<file path="src/rtl/convert_from_bcd_pkg.sv">
// Shared types and constants for the packed-BCD to binary converter.
package convert_from_bcd_pkg;

  localparam int unsigned DIGITS_DEF = 4;
  localparam int unsigned NIBBLE_W   = 4;

  localparam logic [NIBBLE_W-1:0] BCD_MAX_DIGIT = 4'd9;
  localparam logic [NIBBLE_W-1:0] ADJ_THRESHOLD = 4'd8;
  localparam logic [NIBBLE_W-1:0] ADJ_VALUE     = 4'd3;

  typedef enum logic {
    IDLE = 1'b0,
    CONV = 1'b1
  } state_e;

endpackage

</file>
<file path="src/rtl/convert_from_bcd_digit_adjust.sv">
// Per-nibble correction step of reverse double-dabble: nibbles >= 8 lose 3.
module bcd_digit_adjust
  import convert_from_bcd_pkg::*;
(
  input  logic [NIBBLE_W-1:0] i_digit,
  output logic [NIBBLE_W-1:0] o_digit_c
);

  always_comb begin
    o_digit_c = i_digit;
    if (i_digit >= ADJ_THRESHOLD) begin
      o_digit_c = i_digit - ADJ_VALUE;
    end
  end

endmodule

</file>
<file path="src/rtl/convert_from_bcd.sv">
// Packed-BCD to unsigned binary converter, one bit per clock via
// shift-right / subtract-3; invalid digits complete immediately with err.
module convert_from_bcd
  import convert_from_bcd_pkg::*;
#(
  parameter int unsigned DIGITS = DIGITS_DEF
) (
  input  logic                       clk,
  input  logic                       rst_n,
  input  logic                       start,
  input  logic [NIBBLE_W*DIGITS-1:0] bcd_in,
  output logic                       busy,
  output logic                       done,
  output logic [NIBBLE_W*DIGITS-1:0] bin_out,
  output logic                       err
);

  localparam int unsigned W     = NIBBLE_W * DIGITS;
  localparam int unsigned CNT_W = $clog2(W) + 1;

  state_e           r_state;
  state_e           w_state_nxt;
  logic [CNT_W-1:0] r_cnt;
  logic [CNT_W-1:0] w_cnt_nxt;
  logic [2*W-1:0]   r_work;
  logic [2*W-1:0]   w_work_nxt;
  logic             r_busy;
  logic             w_busy_nxt;
  logic             r_done;
  logic             w_done_nxt;
  logic             r_err;
  logic             w_err_nxt;
  logic [W-1:0]     r_bin;
  logic [W-1:0]     w_bin_nxt;

  logic [2*W-1:0]   w_shift;
  logic [W-1:0]     w_adj_hi;
  logic [2*W-1:0]   w_step;
  logic [DIGITS-1:0] w_digit_bad;
  logic             w_in_valid;

  // One iteration: shift the whole work register, then correct each upper nibble
  assign w_shift = r_work >> 1;

  for (genvar g = 0; g < DIGITS; g++) begin : g_digit
    bcd_digit_adjust u_adj (
      .i_digit   (w_shift[W + NIBBLE_W*g +: NIBBLE_W]),
      .o_digit_c (w_adj_hi[NIBBLE_W*g +: NIBBLE_W])
    );

    assign w_digit_bad[g] = (bcd_in[NIBBLE_W*g +: NIBBLE_W] > BCD_MAX_DIGIT);
  end

  assign w_step     = {w_adj_hi, w_shift[W-1:0]};
  assign w_in_valid = ~|w_digit_bad;

  always_ff @(posedge clk or negedge rst_n) begin
    if (!rst_n) begin
      r_state <= IDLE;
    end else begin
      r_state <= w_state_nxt;
    end
  end

  always_comb begin
    w_state_nxt = r_state;
    w_cnt_nxt   = r_cnt;
    w_work_nxt  = r_work;
    w_busy_nxt  = 1'b0;
    w_done_nxt  = 1'b0;
    w_err_nxt   = r_err;
    w_bin_nxt   = r_bin;

    case (r_state)
      IDLE: begin
        if (start) begin
          if (w_in_valid) begin
            w_state_nxt = CONV;
            w_work_nxt  = {bcd_in, W'(0)};
            w_cnt_nxt   = '0;
            w_err_nxt   = 1'b0;
            w_busy_nxt  = 1'b1;
          end else begin
            // Bad digit: report on the accepting edge without converting
            w_err_nxt  = 1'b1;
            w_bin_nxt  = '0;
            w_done_nxt = 1'b1;
          end
        end
      end

      CONV: begin
        w_work_nxt = w_step;
        w_cnt_nxt  = r_cnt + CNT_W'(1);
        w_busy_nxt = 1'b1;
        if (r_cnt == CNT_W'(W - 1)) begin
          w_state_nxt = IDLE;
          w_cnt_nxt   = '0;
          w_busy_nxt  = 1'b0;
          w_done_nxt  = 1'b1;
          w_bin_nxt   = w_step[W-1:0];
        end
      end

      default: begin
        w_state_nxt = IDLE;
      end
    endcase
  end

  always_ff @(posedge clk or negedge rst_n) begin
    if (!rst_n) begin
      r_cnt  <= '0;
      r_work <= '0;
      r_busy <= 1'b0;
      r_done <= 1'b0;
      r_err  <= 1'b0;
      r_bin  <= '0;
    end else begin
      r_cnt  <= w_cnt_nxt;
      r_work <= w_work_nxt;
      r_busy <= w_busy_nxt;
      r_done <= w_done_nxt;
      r_err  <= w_err_nxt;
      r_bin  <= w_bin_nxt;
    end
  end

  assign busy    = r_busy;
  assign done    = r_done;
  assign err     = r_err;
  assign bin_out = r_bin;

endmodule

</file>
<file path="config.mk">
export PLATFORM = ihp-sg13g2
export DESIGN_NAME = convert_from_bcd
export DESIGN_NICKNAME = d
export VERILOG_FILES = /design/src/rtl/convert_from_bcd_pkg.sv /design/src/rtl/convert_from_bcd_digit_adjust.sv /design/src/rtl/convert_from_bcd.sv
export SDC_FILE = /design/constraint.sdc
export NUM_CORES = 1
export LEC_CHECK = 0
export ABC_AREA = 1
export ABC_CLOCK_PERIOD_IN_PS = 2100
export CAP_MARGIN = 5
export CORE_UTILIZATION = 55
export CTS_CLUSTER_DIAMETER = 150
export DETAILED_ROUTE_END_ITERATION = 12
export DONT_BUFFER_PORTS = 1
export PLACE_DENSITY = 0.82
export SYNTH_ARGS = -nofsm -noshare
export SYNTH_HDL_FRONTEND = slang
export SYNTH_HIERARCHICAL = 1
export SYNTH_SLANG_ARGS = --single-unit
</file>
<file path="constraint.sdc">
create_clock -name clk -period 2.1 [get_ports clk]
set_input_delay 0.105 -clock clk [delete_from_list [all_inputs] [get_ports clk]]
set_output_delay 0.105 -clock clk [all_outputs]
set_load 0.03 [all_outputs]
</file>
<file path="ihp-sg13g2_excerpts/config.mk">
# From ihp-sg13g2/config.mk (excerpt)
# A value set with ?= is a default, which the design's own settings replace.
export DONT_USE_CELLS += \
sg13g2_lgcp_1 \
sg13g2_sighold \
sg13g2_slgcp_1 \
sg13g2_dfrbp_2
export IO_PLACER_V ?= Metal2
export IO_PLACER_H ?= Metal3
export CORE_MARGIN ?= 17.5
export PLACE_DENSITY ?= 0.65
export MIN_ROUTING_LAYER    ?= Metal2
export MAX_ROUTING_LAYER    ?= Metal5
</file>
<file path="ihp-sg13g2_excerpts/tech.lef">
# From ihp-sg13g2/lef/sg13g2_tech.lef (excerpt)
LAYER Metal2
  TYPE ROUTING ;
  DIRECTION VERTICAL ;
  PITCH 0.48 ;
  WIDTH 0.20 ;
END Metal2
LAYER Metal3
  TYPE ROUTING ;
  DIRECTION HORIZONTAL ;
  PITCH 0.42 ;
  WIDTH 0.20 ;
END Metal3
LAYER Metal4
  TYPE ROUTING ;
  DIRECTION VERTICAL ;
  PITCH 0.48 ;
  WIDTH 0.20 ;
END Metal4
LAYER Metal5
  TYPE ROUTING ;
  DIRECTION HORIZONTAL ;
  PITCH 0.42 ;
  WIDTH 0.20 ;
END Metal5
# From ihp-sg13g2/lef/sg13g2_stdcell.lef (excerpt)
SITE CoreSite
  CLASS CORE ;
  SIZE 0.48 BY 3.78 ;
END CoreSite
</file>
<file path="ihp-sg13g2_excerpts/setRC.tcl">
# From ihp-sg13g2/setRC.tcl (excerpt)
# Resistance in kohm and capacitance in pF, per um of wire. Final timing uses extracted values instead.
set_layer_rc -layer Metal2 -resistance 2.53519E-03 -capacitance 1.69121E-04
set_layer_rc -layer Metal3 -resistance 1.54329E-03 -capacitance 1.82832E-04
set_layer_rc -layer Metal4 -resistance 6.31424E-04 -capacitance 1.66454E-04
set_layer_rc -layer Metal5 -resistance 6.84051E-04 -capacitance 8.57431E-05
set_wire_rc -signal -resistance 2.07259E-03 -capacitance 1.73072E-04
set_wire_rc -clock -resistance 2.48603E-03 -capacitance 1.44812E-04
</file>
<file path="ihp-sg13g2_excerpts/cells.lib">
/* An excerpt, not the whole library; the values are those that the flow read. It holds, for a
   selection of cell families, the type with the most instances after synthesis of run 1. It also
   covers part of the worst setup path after layout of run 1. Some of that path's arcs have their
   delay table, in full. Other cells, attributes and tables are omitted. */
/* ihp-sg13g2/lib/sg13g2_stdcell_typ_1p20V_25C.lib */
library (sg13g2_stdcell_typ_1p20V_25C) {
  delay_model : table_lookup;
  capacitive_load_unit (1,pf);
  leakage_power_unit : "1pW";
  time_unit : "1ns";
  voltage_unit : "1V";
  nom_temperature : 25;
  nom_voltage : 1.2;
  operating_conditions (sg13g2_stdcell_typ_1p20V_25C) {
    process : 1;
    temperature : 25;
    voltage : 1.2;
  }
  lu_table_template (TIMING_DELAY_7x7ds1) {
    variable_1 : input_net_transition;
    variable_2 : total_output_net_capacitance;
  }
  cell (sg13g2_buf_1) {
    area : 7.2576;
    pin (X) {
      direction : "output";
      function : "A";
      max_capacitance : 0.3;
      timing () {
        related_pin : "A";
        timing_sense : positive_unate;
        timing_type : combinational;
        cell_rise (TIMING_DELAY_7x7ds1) {
          index_1 ("0.0186, 0.0966, 0.174, 0.3294, 0.6408, 1.263, 2.5074");
          index_2 ("0.001, 0.0234, 0.039, 0.0648, 0.108, 0.18, 0.3");
          values ( \
            "0.0497009, 0.115315, 0.158891, 0.230819, 0.350969, 0.551218, 0.884669", \
            "0.0829743, 0.149228, 0.192875, 0.26469, 0.385024, 0.585176, 0.91895", \
            "0.103788, 0.170779, 0.214343, 0.286279, 0.406452, 0.606907, 0.940268", \
            "0.132908, 0.202704, 0.246186, 0.317797, 0.437829, 0.63809, 0.971759", \
            "0.172056, 0.249008, 0.292117, 0.363637, 0.483223, 0.683356, 1.01661", \
            "0.224761, 0.315172, 0.358203, 0.429152, 0.5489, 0.747993, 1.08054", \
            "0.295565, 0.406667, 0.45348, 0.525325, 0.64542, 0.845755, 1.1786" \
          );
        }
      }
    }
    pin (A) {
      direction : "input";
      capacitance : 0.00226339;
    }
  }
  cell (sg13g2_dfrbpq_1) {
    area : 48.9888;
    cell_leakage_power : 510.516;
    pin (Q) {
      direction : "output";
      function : "IQ";
      max_capacitance : 0.3;
      timing () {
        related_pin : "CLK";
        timing_sense : non_unate;
        timing_type : rising_edge;
        cell_fall (TIMING_DELAY_7x7ds1) {
          index_1 ("0.0186, 0.0966, 0.174, 0.3294, 0.6408, 1.263, 2.5074");
          index_2 ("0.001, 0.0234, 0.039, 0.0648, 0.108, 0.18, 0.3");
          values ( \
            "0.154285, 0.209118, 0.243731, 0.300859, 0.396453, 0.555453, 0.820278", \
            "0.191894, 0.246853, 0.281603, 0.338701, 0.434144, 0.593605, 0.857955", \
            "0.217177, 0.272107, 0.306819, 0.363899, 0.459339, 0.618299, 0.883161", \
            "0.253708, 0.308658, 0.343414, 0.400468, 0.495945, 0.654813, 0.919667", \
            "0.304544, 0.359502, 0.394272, 0.451322, 0.546755, 0.705678, 0.97054", \
            "0.373717, 0.428682, 0.463415, 0.520528, 0.615938, 0.774976, 1.03977", \
            "0.460282, 0.51517, 0.549932, 0.607023, 0.702482, 0.861511, 1.12629" \
          );
        }
      }
    }
    pin (CLK) {
      direction : "input";
      capacitance : 0.00276968;
    }
    pin (D) {
      direction : "input";
      capacitance : 0.00141962;
    }
    pin (RESET_B) {
      direction : "input";
      capacitance : 0.00508666;
    }
    ff (IQ,IQN) {
      clear : "RESET_B'";
      clocked_on : "CLK";
      next_state : "D";
    }
  }
  cell (sg13g2_inv_1) {
    area : 5.4432;
    cell_leakage_power : 63.0032;
    pin (Y) {
      direction : "output";
      function : "!(A)";
      max_capacitance : 0.3;
    }
    pin (A) {
      direction : "input";
      capacitance : 0.00286745;
    }
  }
  cell (sg13g2_nand2_1) {
    area : 7.2576;
    cell_leakage_power : 81.2456;
    pin (Y) {
      direction : "output";
      function : "!(A*B)";
      max_capacitance : 0.3;
      timing () {
        related_pin : "A";
        timing_sense : negative_unate;
        timing_type : combinational;
        cell_fall (TIMING_DELAY_7x7ds1) {
          index_1 ("0.0186, 0.0966, 0.174, 0.3294, 0.6408, 1.263, 2.5074");
          index_2 ("0.001, 0.0234, 0.039, 0.0648, 0.108, 0.18, 0.3");
          values ( \
            "0.0301493, 0.124142, 0.187883, 0.29313, 0.469409, 0.762919, 1.25192", \
            "0.0529312, 0.165599, 0.230177, 0.335584, 0.511926, 0.805905, 1.2946", \
            "0.0657727, 0.201198, 0.27019, 0.377409, 0.55381, 0.84744, 1.33675", \
            "0.083334, 0.257155, 0.338092, 0.455491, 0.636576, 0.930417, 1.41947", \
            "0.108238, 0.339725, 0.442995, 0.58445, 0.789091, 1.09727, 1.58804", \
            "0.142924, 0.458353, 0.594399, 0.778627, 1.03151, 1.38982, 1.91688", \
            "0.191579, 0.617376, 0.80621, 1.05328, 1.38733, 1.84044, 2.47157" \
          );
        }
      }
    }
    pin (A) {
      direction : "input";
      capacitance : 0.00288593;
    }
    pin (B) {
      direction : "input";
      capacitance : 0.00297812;
    }
  }
  cell (sg13g2_o21ai_1) {
    area : 9.072;
    cell_leakage_power : 126.64;
    pin (Y) {
      direction : "output";
      function : "!((A1+A2)*B1)";
      max_capacitance : 0.3;
    }
    pin (A1) {
      direction : "input";
      capacitance : 0.00337155;
    }
    pin (A2) {
      direction : "input";
      capacitance : 0.0033406;
    }
    pin (B1) {
      direction : "input";
      capacitance : 0.00320963;
    }
  }
}
</file>
Cells and area after synthesis of run 1, for the excerpt's cell types
{"cell": "nand2_1", "n": 82, "area_um2": 595.1}
{"cell": "dfrbpq_1", "n": 55, "area_um2": 2694.4}
{"cell": "inv_1", "n": 33, "area_um2": 179.6}
{"cell": "o21ai_1", "n": 19, "area_um2": 172.4}
{"cell": "buf_1", "n": 9, "area_um2": 65.3}
{"cell": "other types (15)", "n": 156, "area_um2": 1544.1}
{"cell": "total", "n": 354, "area_um2": 5250.9}

Worst setup path after layout of run 1, arc by arc
Loads are pin plus wire capacitance. Wire resistance can move a delay away from a plain table lookup.
{"block": "layout_launch", "kind": "register to register", "launch_clk_at_ns": 0.2310}
{"cell": "dfrbpq_1", "pins": "CLK to Q", "edges": "rise to fall", "wire_delay_in_ns": 0.0000, "input_slew_ns": 0.0514, "load_cap_pF": 0.0157, "arc_delay_ns": 0.2060, "out_arrival_ns": 0.4370}
{"cell": "inv_4", "pins": "A to Y", "edges": "fall to rise", "wire_delay_in_ns": 0.0002, "input_slew_ns": 0.0562, "load_cap_pF": 0.0252, "arc_delay_ns": 0.0448, "out_arrival_ns": 0.4820}
{"cell": "buf_1", "pins": "A to X", "edges": "rise to rise", "wire_delay_in_ns": 0.0001, "input_slew_ns": 0.0380, "load_cap_pF": 0.0257, "arc_delay_ns": 0.1299, "out_arrival_ns": 0.6121}
{"cell": "buf_1", "pins": "A to X", "edges": "rise to rise", "wire_delay_in_ns": 0.0006, "input_slew_ns": 0.1109, "load_cap_pF": 0.0265, "arc_delay_ns": 0.1616, "out_arrival_ns": 0.7742}
{"cell": "buf_1", "pins": "A to X", "edges": "rise to rise", "wire_delay_in_ns": 0.0004, "input_slew_ns": 0.1143, "load_cap_pF": 0.0272, "arc_delay_ns": 0.1647, "out_arrival_ns": 0.9393}
{"cell": "buf_1", "pins": "A to X", "edges": "rise to rise", "wire_delay_in_ns": 0.0001, "input_slew_ns": 0.1170, "load_cap_pF": 0.0302, "arc_delay_ns": 0.1737, "out_arrival_ns": 1.1131}
{"cell": "nand2b_1", "pins": "B to Y", "edges": "rise to fall", "wire_delay_in_ns": 0.0002, "input_slew_ns": 0.1291, "load_cap_pF": 0.0042, "arc_delay_ns": 0.0832, "out_arrival_ns": 1.1965}
{"cell": "o21ai_1", "pins": "B1 to Y", "edges": "fall to rise", "wire_delay_in_ns": 0.0000, "input_slew_ns": 0.0490, "load_cap_pF": 0.0031, "arc_delay_ns": 0.0435, "out_arrival_ns": 1.2401}
{"cell": "nand2b_1", "pins": "A_N to Y", "edges": "rise to rise", "wire_delay_in_ns": 0.0000, "input_slew_ns": 0.0722, "load_cap_pF": 0.0047, "arc_delay_ns": 0.0859, "out_arrival_ns": 1.3260}
{"cell": "nand2_1", "pins": "A to Y", "edges": "rise to fall", "wire_delay_in_ns": 0.0000, "input_slew_ns": 0.0535, "load_cap_pF": 0.0058, "arc_delay_ns": 0.0622, "out_arrival_ns": 1.3883}
{"block": "layout_capture", "t_arrival_ns": 1.3884, "required_time_ns": 2.2181, "slack_ns": 0.8298}

==> results.txt, run 1 <==
The post-synthesis cell type count came out at 20. The clock tree from TritonCTS is built. The worst-case IR drop observed on VDD is 3.979 mV. The post-synthesis sequential area ratio came out at 51.31%. The cell depth of the worst hold path came out at 3. The minimum period implied by the final worst setup slack came out at 1.270 ns.

Synthesis produced 354 cells. For the final routed database, the setup TNS stands at 0 ns. Max-cap violations in this run came to 0. The layout has 502 filler cells.

The chip width is 132.7 um. STA classifies the critical path startpoint as a register. In this run the deepest clock path goes through 2 buffers. The power density normalized to cell area is 695.7 mW/mm^2. The leakage power came out at 253.2 nW. The worst hold path endpoint is busy. The number of hold buffers added after cts is 1.

The max-fanout violation count came out at 2. The checks that failed: max-fanout violations. The flip-flop and latch area is 0.002694 sq mm. Setup repair after global routing left no endpoint under its margin. The initial antenna violation count is 0. Data arrives at the worst endpoint at 1.39 ns. The upper clock frequency limit came out at 787.3 MHz. The power after layout came out at 3.851 mW.

The repair_antennas step left the layout with diodes totalling 0. After clock tree synthesis, the clock-pin slew on the worst setup and hold paths is 0.05 ns. The number of buffers inserted by post-CTS setup repair is 0.

In the post-route analysis, the smallest setup slack over all paths is 0.8298 ns. The sum of overflow across all layers after global routing came out at 0. The worst flop-to-flop path endpoint is r_work[30]. In this run the tool buffered the top-level ports with 0 buffer cells. The critical path is of the register to register type. In this design, the critical path's most frequently occurring cell is sg13g2_buf_1.

The initial core utilization came out at 57.02%. The number of warnings reported in the yosys synthesis log is 7. The number of rows created at floorplan is 25. On the critical path, the stage with the largest delay is an instance of sg13g2_dfrbpq_1.

The weighted congestion at the end of routability-driven global placement came out at 0.4564. Traced cell by cell, the critical path runs through inv_4 -> buf_1 -> buf_1 -> buf_1 -> buf_1 -> nand2b_1 -> o21ai_1 -> nand2b_1 -> nand2_1. The growth of design area from synthesis to finish is 5.425%. The count of unresolved DRC violations after routing is 0.

The via total after detailed routing is 2263. The first TritonRoute pass finished after 4 iterations. Post-CTS repair changed the size of 0 cells. After detailed routing, the Metal4 layer carries 176 um of wire.

Counting cells, the worst reg-to-reg path comes to 9. The number of register bits inferred by synthesis came out at 55. In this run, CTS created clock tree buffers numbering 9. The initial detailed-routing violation count came out at 127.

The tap cell instance count came out at 0. The final period utilization is 60.49%. After floorplanning, the core was sized to cover 0.009208 sq mm. The worst max-slew margin expressed relative to the limit came out at 82.49%.

The pin count of the biggest net entering global routing is 41. Summed over all nets, the half-perimeter wirelength after detailed placement is 5943 um. The transition at the pin with the smallest max-transition slack is 0.4389 ns. Counting tap cells, the placed design contains a total of 368 instances. The ratio of cells with drive above 1 in the final layout came out at 11.69%. The clock skew after layout is 0.006568 ns.

The number of I/O pins came out at 38. Summing all multi-input logic gate instances after layout gives 0.002186 sq mm. The non-filler instance count after layout came out at 385.

The tree built by TritonCTS fans out to 55 sinks. The number of setup violations in the final report is 0. The final wirelength came out at 8376 um.

The total die area is 0.01761 sq mm. For this run, the slowest stage of the critical path takes 0.21 ns. STA classifies the critical path endpoint as a register. The via count of the first global-routing pass is 2268. The first global-routing pass estimated 13330 um of wire. The global-route total usage across every layer came out at 6.664%.

The min-delay analysis places its worst path in the category input port to register. The final-report max-slew violation count came to 0. The number of nets in the finished design came out at 405. Clock tree synthesis selected as its root buffer the cell sg13g2_buf_4. The die boundary height is 132.7 um. The slack of the worst reg-to-reg path came out at 0.83 ns. A synthesized cell averages 14.83 sq um. The count of antenna-violating nets left after detailed routing came out at 0.

Dividing the detail-routed via count by the number of cells gives 5.878. The number of H-tree levels is 3. The final hold violation count came out at 0. STA puts the critical path data required time at 2.22 ns.

The clock latency reported for the late side of the worst-skew pair is 0.23 ns. The maximum net fanout on the critical path is 7. After synthesis the cells add up to 0.005251 sq mm. In this run the most critical hold path is launched from start. Before CTS, the worst setup slack after placement is 0.8512 ns. The Metal2 wire length is 4540 um. After detailed routing, the average wire length per cell comes to 21.76 um. The final core area utilization is 60.12%. In this run the critical register-to-register path is launched from busy.

After detailed routing, the Metal3 layer carries 3659 um of wire. The flow ran to the end, but the final reports show violations.
## cell usage in the layout, fill, tap and decap left out
master | synthesis | layout
sg13g2_nand2_1 | 82 | 82
sg13g2_nand3_1 | 58 | 58
sg13g2_dfrbpq_1 | 55 | 55
sg13g2_inv_1 | 33 | 34
sg13g2_nand2_2 | 34 | 34
sg13g2_buf_1 | 9 | 29
sg13g2_nand2b_1 | 28 | 28
sg13g2_o21ai_1 | 19 | 19
sg13g2_nor2_1 | 10 | 10
sg13g2_buf_4 | 1 | 9
sg13g2_tielo | 1 | 5
sg13g2_dlygate4sd3_1 | 0 | 5
sg13g2_xor2_1 | 4 | 4
sg13g2_xnor2_1 | 4 | 4
sg13g2_a21oi_1 | 4 | 4
sg13g2_nor2b_1 | 2 | 2
sg13g2_inv_4 | 1 | 1
sg13g2_nor3_2 | 1 | 1
sg13g2_and2_1 | 1 | 1
## worst max-delay path by stage
stage / from / endpoint / slack [ns] / cells past startpoint
floorplan: busy / bin_out[10] / 1.05 / 8
global placement: bcd_in[9] / bin_out[8] / 0.89 / 10
detailed placement: busy / r_work[29] / 0.85 / 9
CTS: busy / r_work[30] / 0.82 / 9
global route: busy / r_work[30] / 0.71 / 9
finish: busy / r_work[30] / 0.83 / 9
## layer usage
layer / GRT usage [%] / vias up / share of wire [%]
Metal5: 0 / - / 0
Metal4: 0.08009 / 0 / 2.1
Metal3: 10.40 / 32 / 44
Metal2: 16.98 / 1013 / 54
Metal1: - / 1218 / -
## report_power, final
group,total (mW),internal (mW),switching (mW)
registers,2.40,2.06,0.346
logic,1.07,0.471,0.599
clock network,0.376,0.160,0.216
## final cells by class
type	count	area share, %
Clock buffer	9	2.360
Sequential cell	55	48.67
Multi-Input combinational cell	247	39.50
Timing Repair Buffer	34	5.277
Clock inverter	1	0.09833
Inverter	34	3.441
Tie cell	5	0.6555
## critical path, delay by kind of cell (launching register included)
| family | cells | cell delay (ns) |
|---|---|---|
| AND/OR/NAND/NOR | 3 | 0.23 |
| buffers and inverters | 5 | 0.66 |
| flip-flops | 1 | 0.21 |
| AO/OA/AOI/OAI | 1 | 0.04 |
## Yosys cell counts
master | count | area (sq um)
sg13g2_buf_4 | 1 | 14.52
sg13g2_inv_4 | 1 | 10.89
sg13g2_buf_8 | 2 | 47.17
sg13g2_o21ai_1 | 19 | 172.4
sg13g2_tielo | 1 | 7.258
sg13g2_nand2_2 | 34 | 370.1
sg13g2_inv_1 | 33 | 179.6
sg13g2_xnor2_1 | 4 | 58.06
sg13g2_buf_2 | 5 | 45.36
sg13g2_a21oi_1 | 4 | 36.29
sg13g2_nand3_1 | 58 | 526.2
sg13g2_nor2b_1 | 2 | 18.14
sg13g2_nor2_1 | 10 | 72.58
sg13g2_dfrbpq_1 | 55 | 2694
sg13g2_nand2_1 | 82 | 595.1
sg13g2_nand2b_1 | 28 | 254.0
sg13g2_buf_1 | 9 | 65.32
sg13g2_nor3_2 | 1 | 16.33
sg13g2_xor2_1 | 4 | 58.06
sg13g2_and2_1 | 1 | 9.072
## state kept, by name (all words and copies together) (netlist names)
register	count
busy	1
err	1
bin_out	16
done	1
r_work	31
r_cnt	5
## logic make-up after synthesis
| kind of cell | synth area share [%] |
|---|---|
| other cells | 0.1382 |
| flops | 51.31 |
| buf+inv | 6.911 |
| xor+xnor | 2.211 |
| simple gates | 35.45 |
| compound gates | 3.974 |
## metrics by stage
stage	area [sq um]	hold slack (ns)
final	5536	0.08368
after global routing	5536	0.06712
after CTS	5456	0.005930
after detailed placement	5303	0.2307
after global placement	5303	0.2276
after floorplan	5280	0.2020
(Power assumes the default switching activity.)
==> run 2: changes to the inputs <==
--- a/config.mk
+++ b/config.mk
@@ -6,7 +6,7 @@
 export NUM_CORES = 1
 export LEC_CHECK = 0
 export ABC_AREA = 1
-export ABC_CLOCK_PERIOD_IN_PS = 2100
+export ABC_CLOCK_PERIOD_IN_PS = 1300
 export CAP_MARGIN = 5
 export CORE_UTILIZATION = 55
 export CTS_CLUSTER_DIAMETER = 150
==> constraint.sdc (replaced) <==
create_clock -name clk -period 1.3 [get_ports clk]
set_input_delay 0.065 -clock clk [delete_from_list [all_inputs] [get_ports clk]]
set_output_delay 0.065 -clock clk [all_outputs]
set_load 0.03 [all_outputs]
==> results.txt, run 2 (synthesis gave the netlist of run 1 again) <==
The die covers 0.01761 sq mm. Leaving out fill and tap cells, the most frequent cells in the layout are sg13g2_nand2_1, sg13g2_nand3_1, sg13g2_dfrbpq_1, sg13g2_inv_1, sg13g2_nand2_2. In this run, CTS created clock tree buffers numbering 9. The repair_antennas step left the layout with diodes totalling 0. The pin count of the biggest net entering global routing is 56.

Pin placement for this block handled 38 I/O pins. Clock-pin slew was measured on the worst setup and hold paths at 0.05 ns. The data required time at the worst endpoint came out at 1.42 ns.

The clock skew after layout came out at 0.006231 ns. The flow ran to the end, but the final reports show violations. Cells fill 59.61% of the core in the end. Setup violations remaining at the end of the flow were counted as 0. After detailed routing, the total wire length is 8341 um. The filler cells instantiated in the layout total 499.

The max-fanout violation count is 2. The cell chosen for the clock root is sg13g2_buf_4. The area growth from synthesis to layout is 4.527%. The floorplan core area came out at 0.009208 sq mm. The part of the total power dissipated in sequential elements came out at 62.4%. The worst min-delay path class is input port to register. The die is 132.7 um tall. The first detailed-routing pass took 4 iterations. The final period utilization is 87.39%.

The initial core utilization is 57.02%. The maximum net fanout on the critical path came out at 8. Once the clock tree was built, the setup fixing pass inserted 0 buffers.

The power dissipated by switching net loads came out at 1.902 mW. The share of total power in the clock network is 9.6%. The peak ir drop on the vdd network is 11.53 mV. The number of gates resized after CTS was 0. At the worst endpoint, the arrival time is 1.25 ns.

The final reports fail on max-fanout violations. The register with the most flip-flops is r_work. The clock latency reported for the late side of the worst-skew pair is 0.23 ns. The summed negative setup slack over all endpoints is 0 ns. The leakage power came out at 257.5 nW. For this design the ratio of total power to cell area is 1140 mW/mm^2.

The number of rows created at floorplan came out at 25. The initial detailed-routing violation count is 154. The type of element capturing the critical path is a register. The Metal2 wire length came out at 4560 um. The wire-length estimate of the detail-placed layout is 6201 um.

Summed over all layers, the global routing overflow is 0. The number of H-tree levels is 3. The global-route wire length before repair is 13500 um. Leaving out fill and tap cells, the most frequent cell in the layout is sg13g2_nand2_1. After detailed routing, the average wire length per cell comes to 21.89 um. On the critical path, the stage with the largest delay is an instance of sg13g2_dfrbpq_1. The count of antenna-violating nets left after detailed routing came out at 0. The count of clock tree sinks came out at 55. The worst setup path is launched from a register. The upper clock frequency limit is 880.2 MHz.

TritonCTS built the clock tree. The chip width came out at 132.7 um. The weighted congestion at the end of routability-driven global placement is 0.4665.

The combinational group share of total power is 28.0%. The count of input and output buffers is 0. The number of nets in the finished design is 401. On the worst path, the slowest cell contributes a delay of 0.29 ns. The post-route netlist has 13.12% of its cells at a drive strength greater than 1. Setup repair after global routing left no endpoint under its margin. The number of max-cap violations is 0. The worst-case clock buffer depth came out at 2. The initial antenna violation count came to 0. At the pin with the least slew margin, the transition time is 0.8038 ns. The net switching fraction of the power is 30.39%. The design internal power came out at 4.357 mW. The critical path class is register to register. For the finished layout, the period the worst path requires is 1.136 ns. In the detailed route, the total length drawn on Metal4 is 136 um. After detailed routing, the Metal3 layer carries 3644 um of wire.

The mean number of vias per cell is 5.906. Traced cell by cell, the critical path runs through buf_1 -> buf_1 -> nand2_1 -> inv_1 -> nand2_2 -> nand2_2. The final hold violation count is 0. The register with the most flip-flops in the layout has 31 of them. The worst pin sits at a relative slew slack of 67.94%.

The tap cell instance count came out at 0. The final-report max-slew violation count came out at 0. The via count of the first global-routing pass was 2266. In the routed design, unresolved DRC markers number 0. The global-route total usage across every layer came out at 6.785%. The final route contains 2250 vias.
[run 2: final cells by class]
class	instances	area (sq um)	area share, %
Clock buffer	9	130.6	2.380
Clock inverter	1	5.443	0.09917
Inverter	34	190.5	3.471
Multi-Input combinational cell	247	2186	39.83
Sequential cell	55	2694	49.09
Tie cell	5	36.29	0.6612
Timing Repair Buffer	30	244.9	4.463
[run 2: per-stage QoR]
| stage | worst slack, ns | hold slack, ns | power [mW] | cell area [sq um] | cells |
|---|---|---|---|---|---|
| floorplan | 0.2461 | 0.1620 | 5.253 | 5280 | 358 |
| global placement | 0.2253 | 0.1855 | 5.572 | 5320 | 369 |
| detailed placement | 0.1908 | 0.1853 | 5.663 | 5320 | 369 |
| CTS | 0.1681 | -0.06132 | 6.261 | 5456 | 379 |
| global route | 0.06408 | 0.04750 | 6.654 | 5489 | 381 |
| finish | 0.1640 | 0.04615 | 6.259 | 5489 | 381 |
[run 2: final timing paths]
path                            from          end  slack, ns  depth (start not counted)
max reg2reg                     busy   bin_out[8]       0.16                          6
max in group asynchronous      rst_n  bin_out[13]       0.24                          1
min                        bcd_in[3]   r_work[19]       0.05                          4
max                             busy   bin_out[8]       0.16                          6
min reg2reg                 r_cnt[4]     r_cnt[4]       0.29                          2
min in group asynchronous      rst_n   r_work[26]       0.96                          1
[run 2: critical path, delay by kind of cell (launching register included)]
kind / cells / cell delay (ns)
simple gates: 3 / 0.22
flops: 1 / 0.29
buf+inv: 3 / 0.51
[run 2: per-layer routing]
metal   share of wire (%)  global-route usage [%]
Metal2                 55                   17.57
Metal3                 44                   10.44
Metal4                1.6                       0
Metal5                  0                       0
[run 2: power groups by stage]
stage               clock, mW  combinational [mW]  sequential, mW
global route            0.678                1.99            3.98
CTS                     0.616                1.72            3.92
detailed placement          0                1.71            3.95
floorplan                   0                1.43            3.83
global placement            0                1.64            3.93
finish                  0.600                1.75            3.91
==> run 3: changes to the inputs <==
--- a/config.mk
+++ b/config.mk
@@ -9,6 +9,7 @@
 export ABC_CLOCK_PERIOD_IN_PS = 1300
 export CAP_MARGIN = 5
 export CORE_UTILIZATION = 55
+export CTS_BUF_LIST = sg13g2_buf_16
 export CTS_CLUSTER_DIAMETER = 150
 export DETAILED_ROUTE_END_ITERATION = 12
 export DONT_BUFFER_PORTS = 1
==> constraint.sdc (replaced) <==
create_clock -name clk -period 1.3 [get_ports clk]
set_input_delay 0.065 -clock clk [delete_from_list [all_inputs] [get_ports clk]]
set_output_delay 0.065 -clock clk [all_outputs]
set_load 0.005 [all_outputs]
==> results.txt, run 3 (synthesis gave the netlist of run 1 again) <==
The max-fanout violation count is 0. The run finished with clean final reports. The first global-routing pass estimated 13840 um of wire. The die boundary height is 132.7 um. Summed over all cells, the static leakage comes to 255.1 nW.

The via count of the first global-routing pass came out at 2230. The number of I/O pins came out at 38. Adding up every negative setup slack in the final design gives 0 ns.

The maximum net fanout on the critical path is 8. In this run the number of H-tree levels came out at 3. In this run, the number of DRC markers left after iteration 0 of detailed routing was 188.

The via total after detailed routing is 2231. The final-report max-slew violation count is 0. The post-cts resize count is 0. The count of antenna-violating nets left after detailed routing came out at 0. The design internal power is 5.107 mW. Dividing the detail-routed via count by the number of cells gives 5.918. For the pin with the worst max-slew slack, the measured transition is 0.1822 ns. The tree is rooted in a sg13g2_buf_16. Setup repair after global routing left no endpoint under its margin. The clock network burns 21.3% of the power. The number of antenna diodes in the final layout is 0. For this design the ratio of total power to cell area is 1204 mW/mm^2. The sum of overflow across all layers after global routing is 0. The placed cell area is 0.005303 sq mm. The total clock buffers created by CTS is 9.

The most common cell after layout, fill and taps aside is sg13g2_nand2_1. TritonCTS built the clock tree. Sequential cells burn 54.1% of the power. The growth of design area from synthesis to finish came out at 8.880%. The first detailed-routing pass ran for 4 iterations. The worst max-slew margin expressed relative to the limit came out at 92.73%. The tightest min-delay check is of the input port to async pin type. In this run, the combinational gates consume 24.5% of the power.

The initial antenna violation count came to 0. The die covers 0.01761 sq mm. The number of hold buffers added after cts is 0. STA puts the critical path data required time at 1.34 ns.

In the layout the commonest cells are sg13g2_nand2_1, sg13g2_nand3_1, sg13g2_dfrbpq_1, sg13g2_inv_1, sg13g2_nand2_2. The register with the most flip-flops in the final layout is r_work. Setup violations remaining at the end of the flow were counted as 0.

The design received a total of 0 well taps at floorplan. For this design the total switching power over the nets is 1.777 mW. Routability-driven placement finished with a final weighted congestion of 0.4549. The ratio of cells with drive above 1 in the final layout came out at 13.00%. The worst setup path is of the register to register kind. Input and output buffers added on the ports amount to 0. At the worst endpoint, the arrival time is 1.16 ns. STA classifies the critical path startpoint as a register. After clock tree synthesis, the setup repair step added 0 buffers. The final wirelength is 8370 um.

The worst-case clock buffer depth came out at 2. The floorplan core area is 0.009208 sq mm. Counting I/O delays and the setup requirement, the final critical path takes 1.119 ns. The clock skew after layout came out at 0.001441 ns. The initial core utilization came out at 57.02%.

The pin count of the biggest net entering global routing is 56. The clock edge transition at the registers on the reported setup and hold paths came out at 0.02 ns. Once detailed placement completed, the half-perimeter wirelength came to 6144 um.

After detailed routing, the number of remaining DRC violations is 0. The number of rows created at floorplan came out at 25. The final hold violation count came to 0. The register with the most flip-flops in the layout has 31 of them.

The number of max-cap violations came out at 0. In the global route stage, overall resource usage came out at 6.947%. Net switching is 25.82% of the power. Prior to clock tree synthesis, the placed netlist has a worst setup slack of 0.1952 ns. The routed wirelength normalized by instance count came out at 22.20 um. Based on the critical path, the design can be clocked at up to 893.4 MHz.

The final worst-path setup slack came out at 0.1807 ns. The peak ir drop on the vdd network is 13.11 mV. The final period utilization is 86.10%. The final core area utilization came out at 62.09%. The count of clock tree sinks came out at 55. The worst setup path is captured at a register. In the final design database the tool counted 397 nets. The final design area excluding fillers came out at 0.005717 sq mm.

The clock latency reported for the late side of the worst-skew pair came out at 0.16 ns. Measured along the x axis, the die boundary spans 132.7 um.
==> run 3: changes by cell type in the layout (fill, tap and decap cells not counted) <==
cell                  change
sg13g2_buf_16             +9
sg13g2_buf_4              -9
sg13g2_dlygate4sd3_1      -2
sg13g2_buf_1              -1
sg13g2_buf_2              -1
==> run 3: power groups by stage <==
stage,Sequential [mW],Combinational (mW),Clock (mW)
2_1_floorplan,3.62,1.43,0
6_report,3.73,1.69,1.47
4_1_cts,3.74,1.68,1.49
3_3_place_gp,3.74,1.61,0
3_5_place_dp,3.75,1.67,0
5_1_grt,3.80,1.94,1.54
==> run 3: layer usage <==
metal	part of all wire (%)	vias up	wire, um	GRT usage (%)
Metal3	41	41	3439	10.01
Metal5	0	-	0	0
Metal1	-	1199	-	-
Metal2	57	991	4797	18.87
Metal4	1.6	0	133	0
==> run 3: worst max-delay path, cell delays in order (launching register included) <==
cell and delay (ns):
sg13g2_dfrbpq_1 0.25, sg13g2_inv_4 0.07, sg13g2_buf_2 0.11, sg13g2_buf_2 0.13, sg13g2_buf_1 0.17, sg13g2_nand2b_1 0.10
sg13g2_o21ai_1 0.05, sg13g2_nand2b_1 0.09, sg13g2_nand2_1 0.04
==> run 3: layout make-up <==
cell class,instances,area (sq um)
clock buffers,9,408.2
tie cells,5,36.29
clock inverters,1,5.443
inverters,34,190.5
repair buffers,26,196.0
flip-flops and latches,55,2694
fillers,464,3491
multi-input cells,247,2186
==> run 3: final timing paths <==
| path | endpoint | startpoint | slack, ns | depth (start not counted) |
|---|---|---|---|---|
| worst min register to register | r_work[12] | r_work[12] | 0.30 | 2 |
| worst max register to register | r_work[27] | busy | 0.18 | 8 |
| worst max-delay path | r_work[27] | busy | 0.18 | 8 |
| min in group clk | r_work[23] | bcd_in[7] | 0.12 | 4 |
| max in group asynchronous | r_work[30] | rst_n | 1.25 | 0 |
| worst min-delay path | r_work[29] | rst_n | 0.005 | 0 |
==> run 3: per-stage QoR <==
stage          total power [mW]  hold WS (ns)  std cells
2_1_floorplan             5.047        0.1620        358
3_3_place_gp              5.347        0.1874        367
3_5_place_dp              5.420        0.1898        367
4_1_cts                   6.914       0.01916        377
5_1_grt                   7.275       0.01423        377
6_report                  6.885      0.004706        377
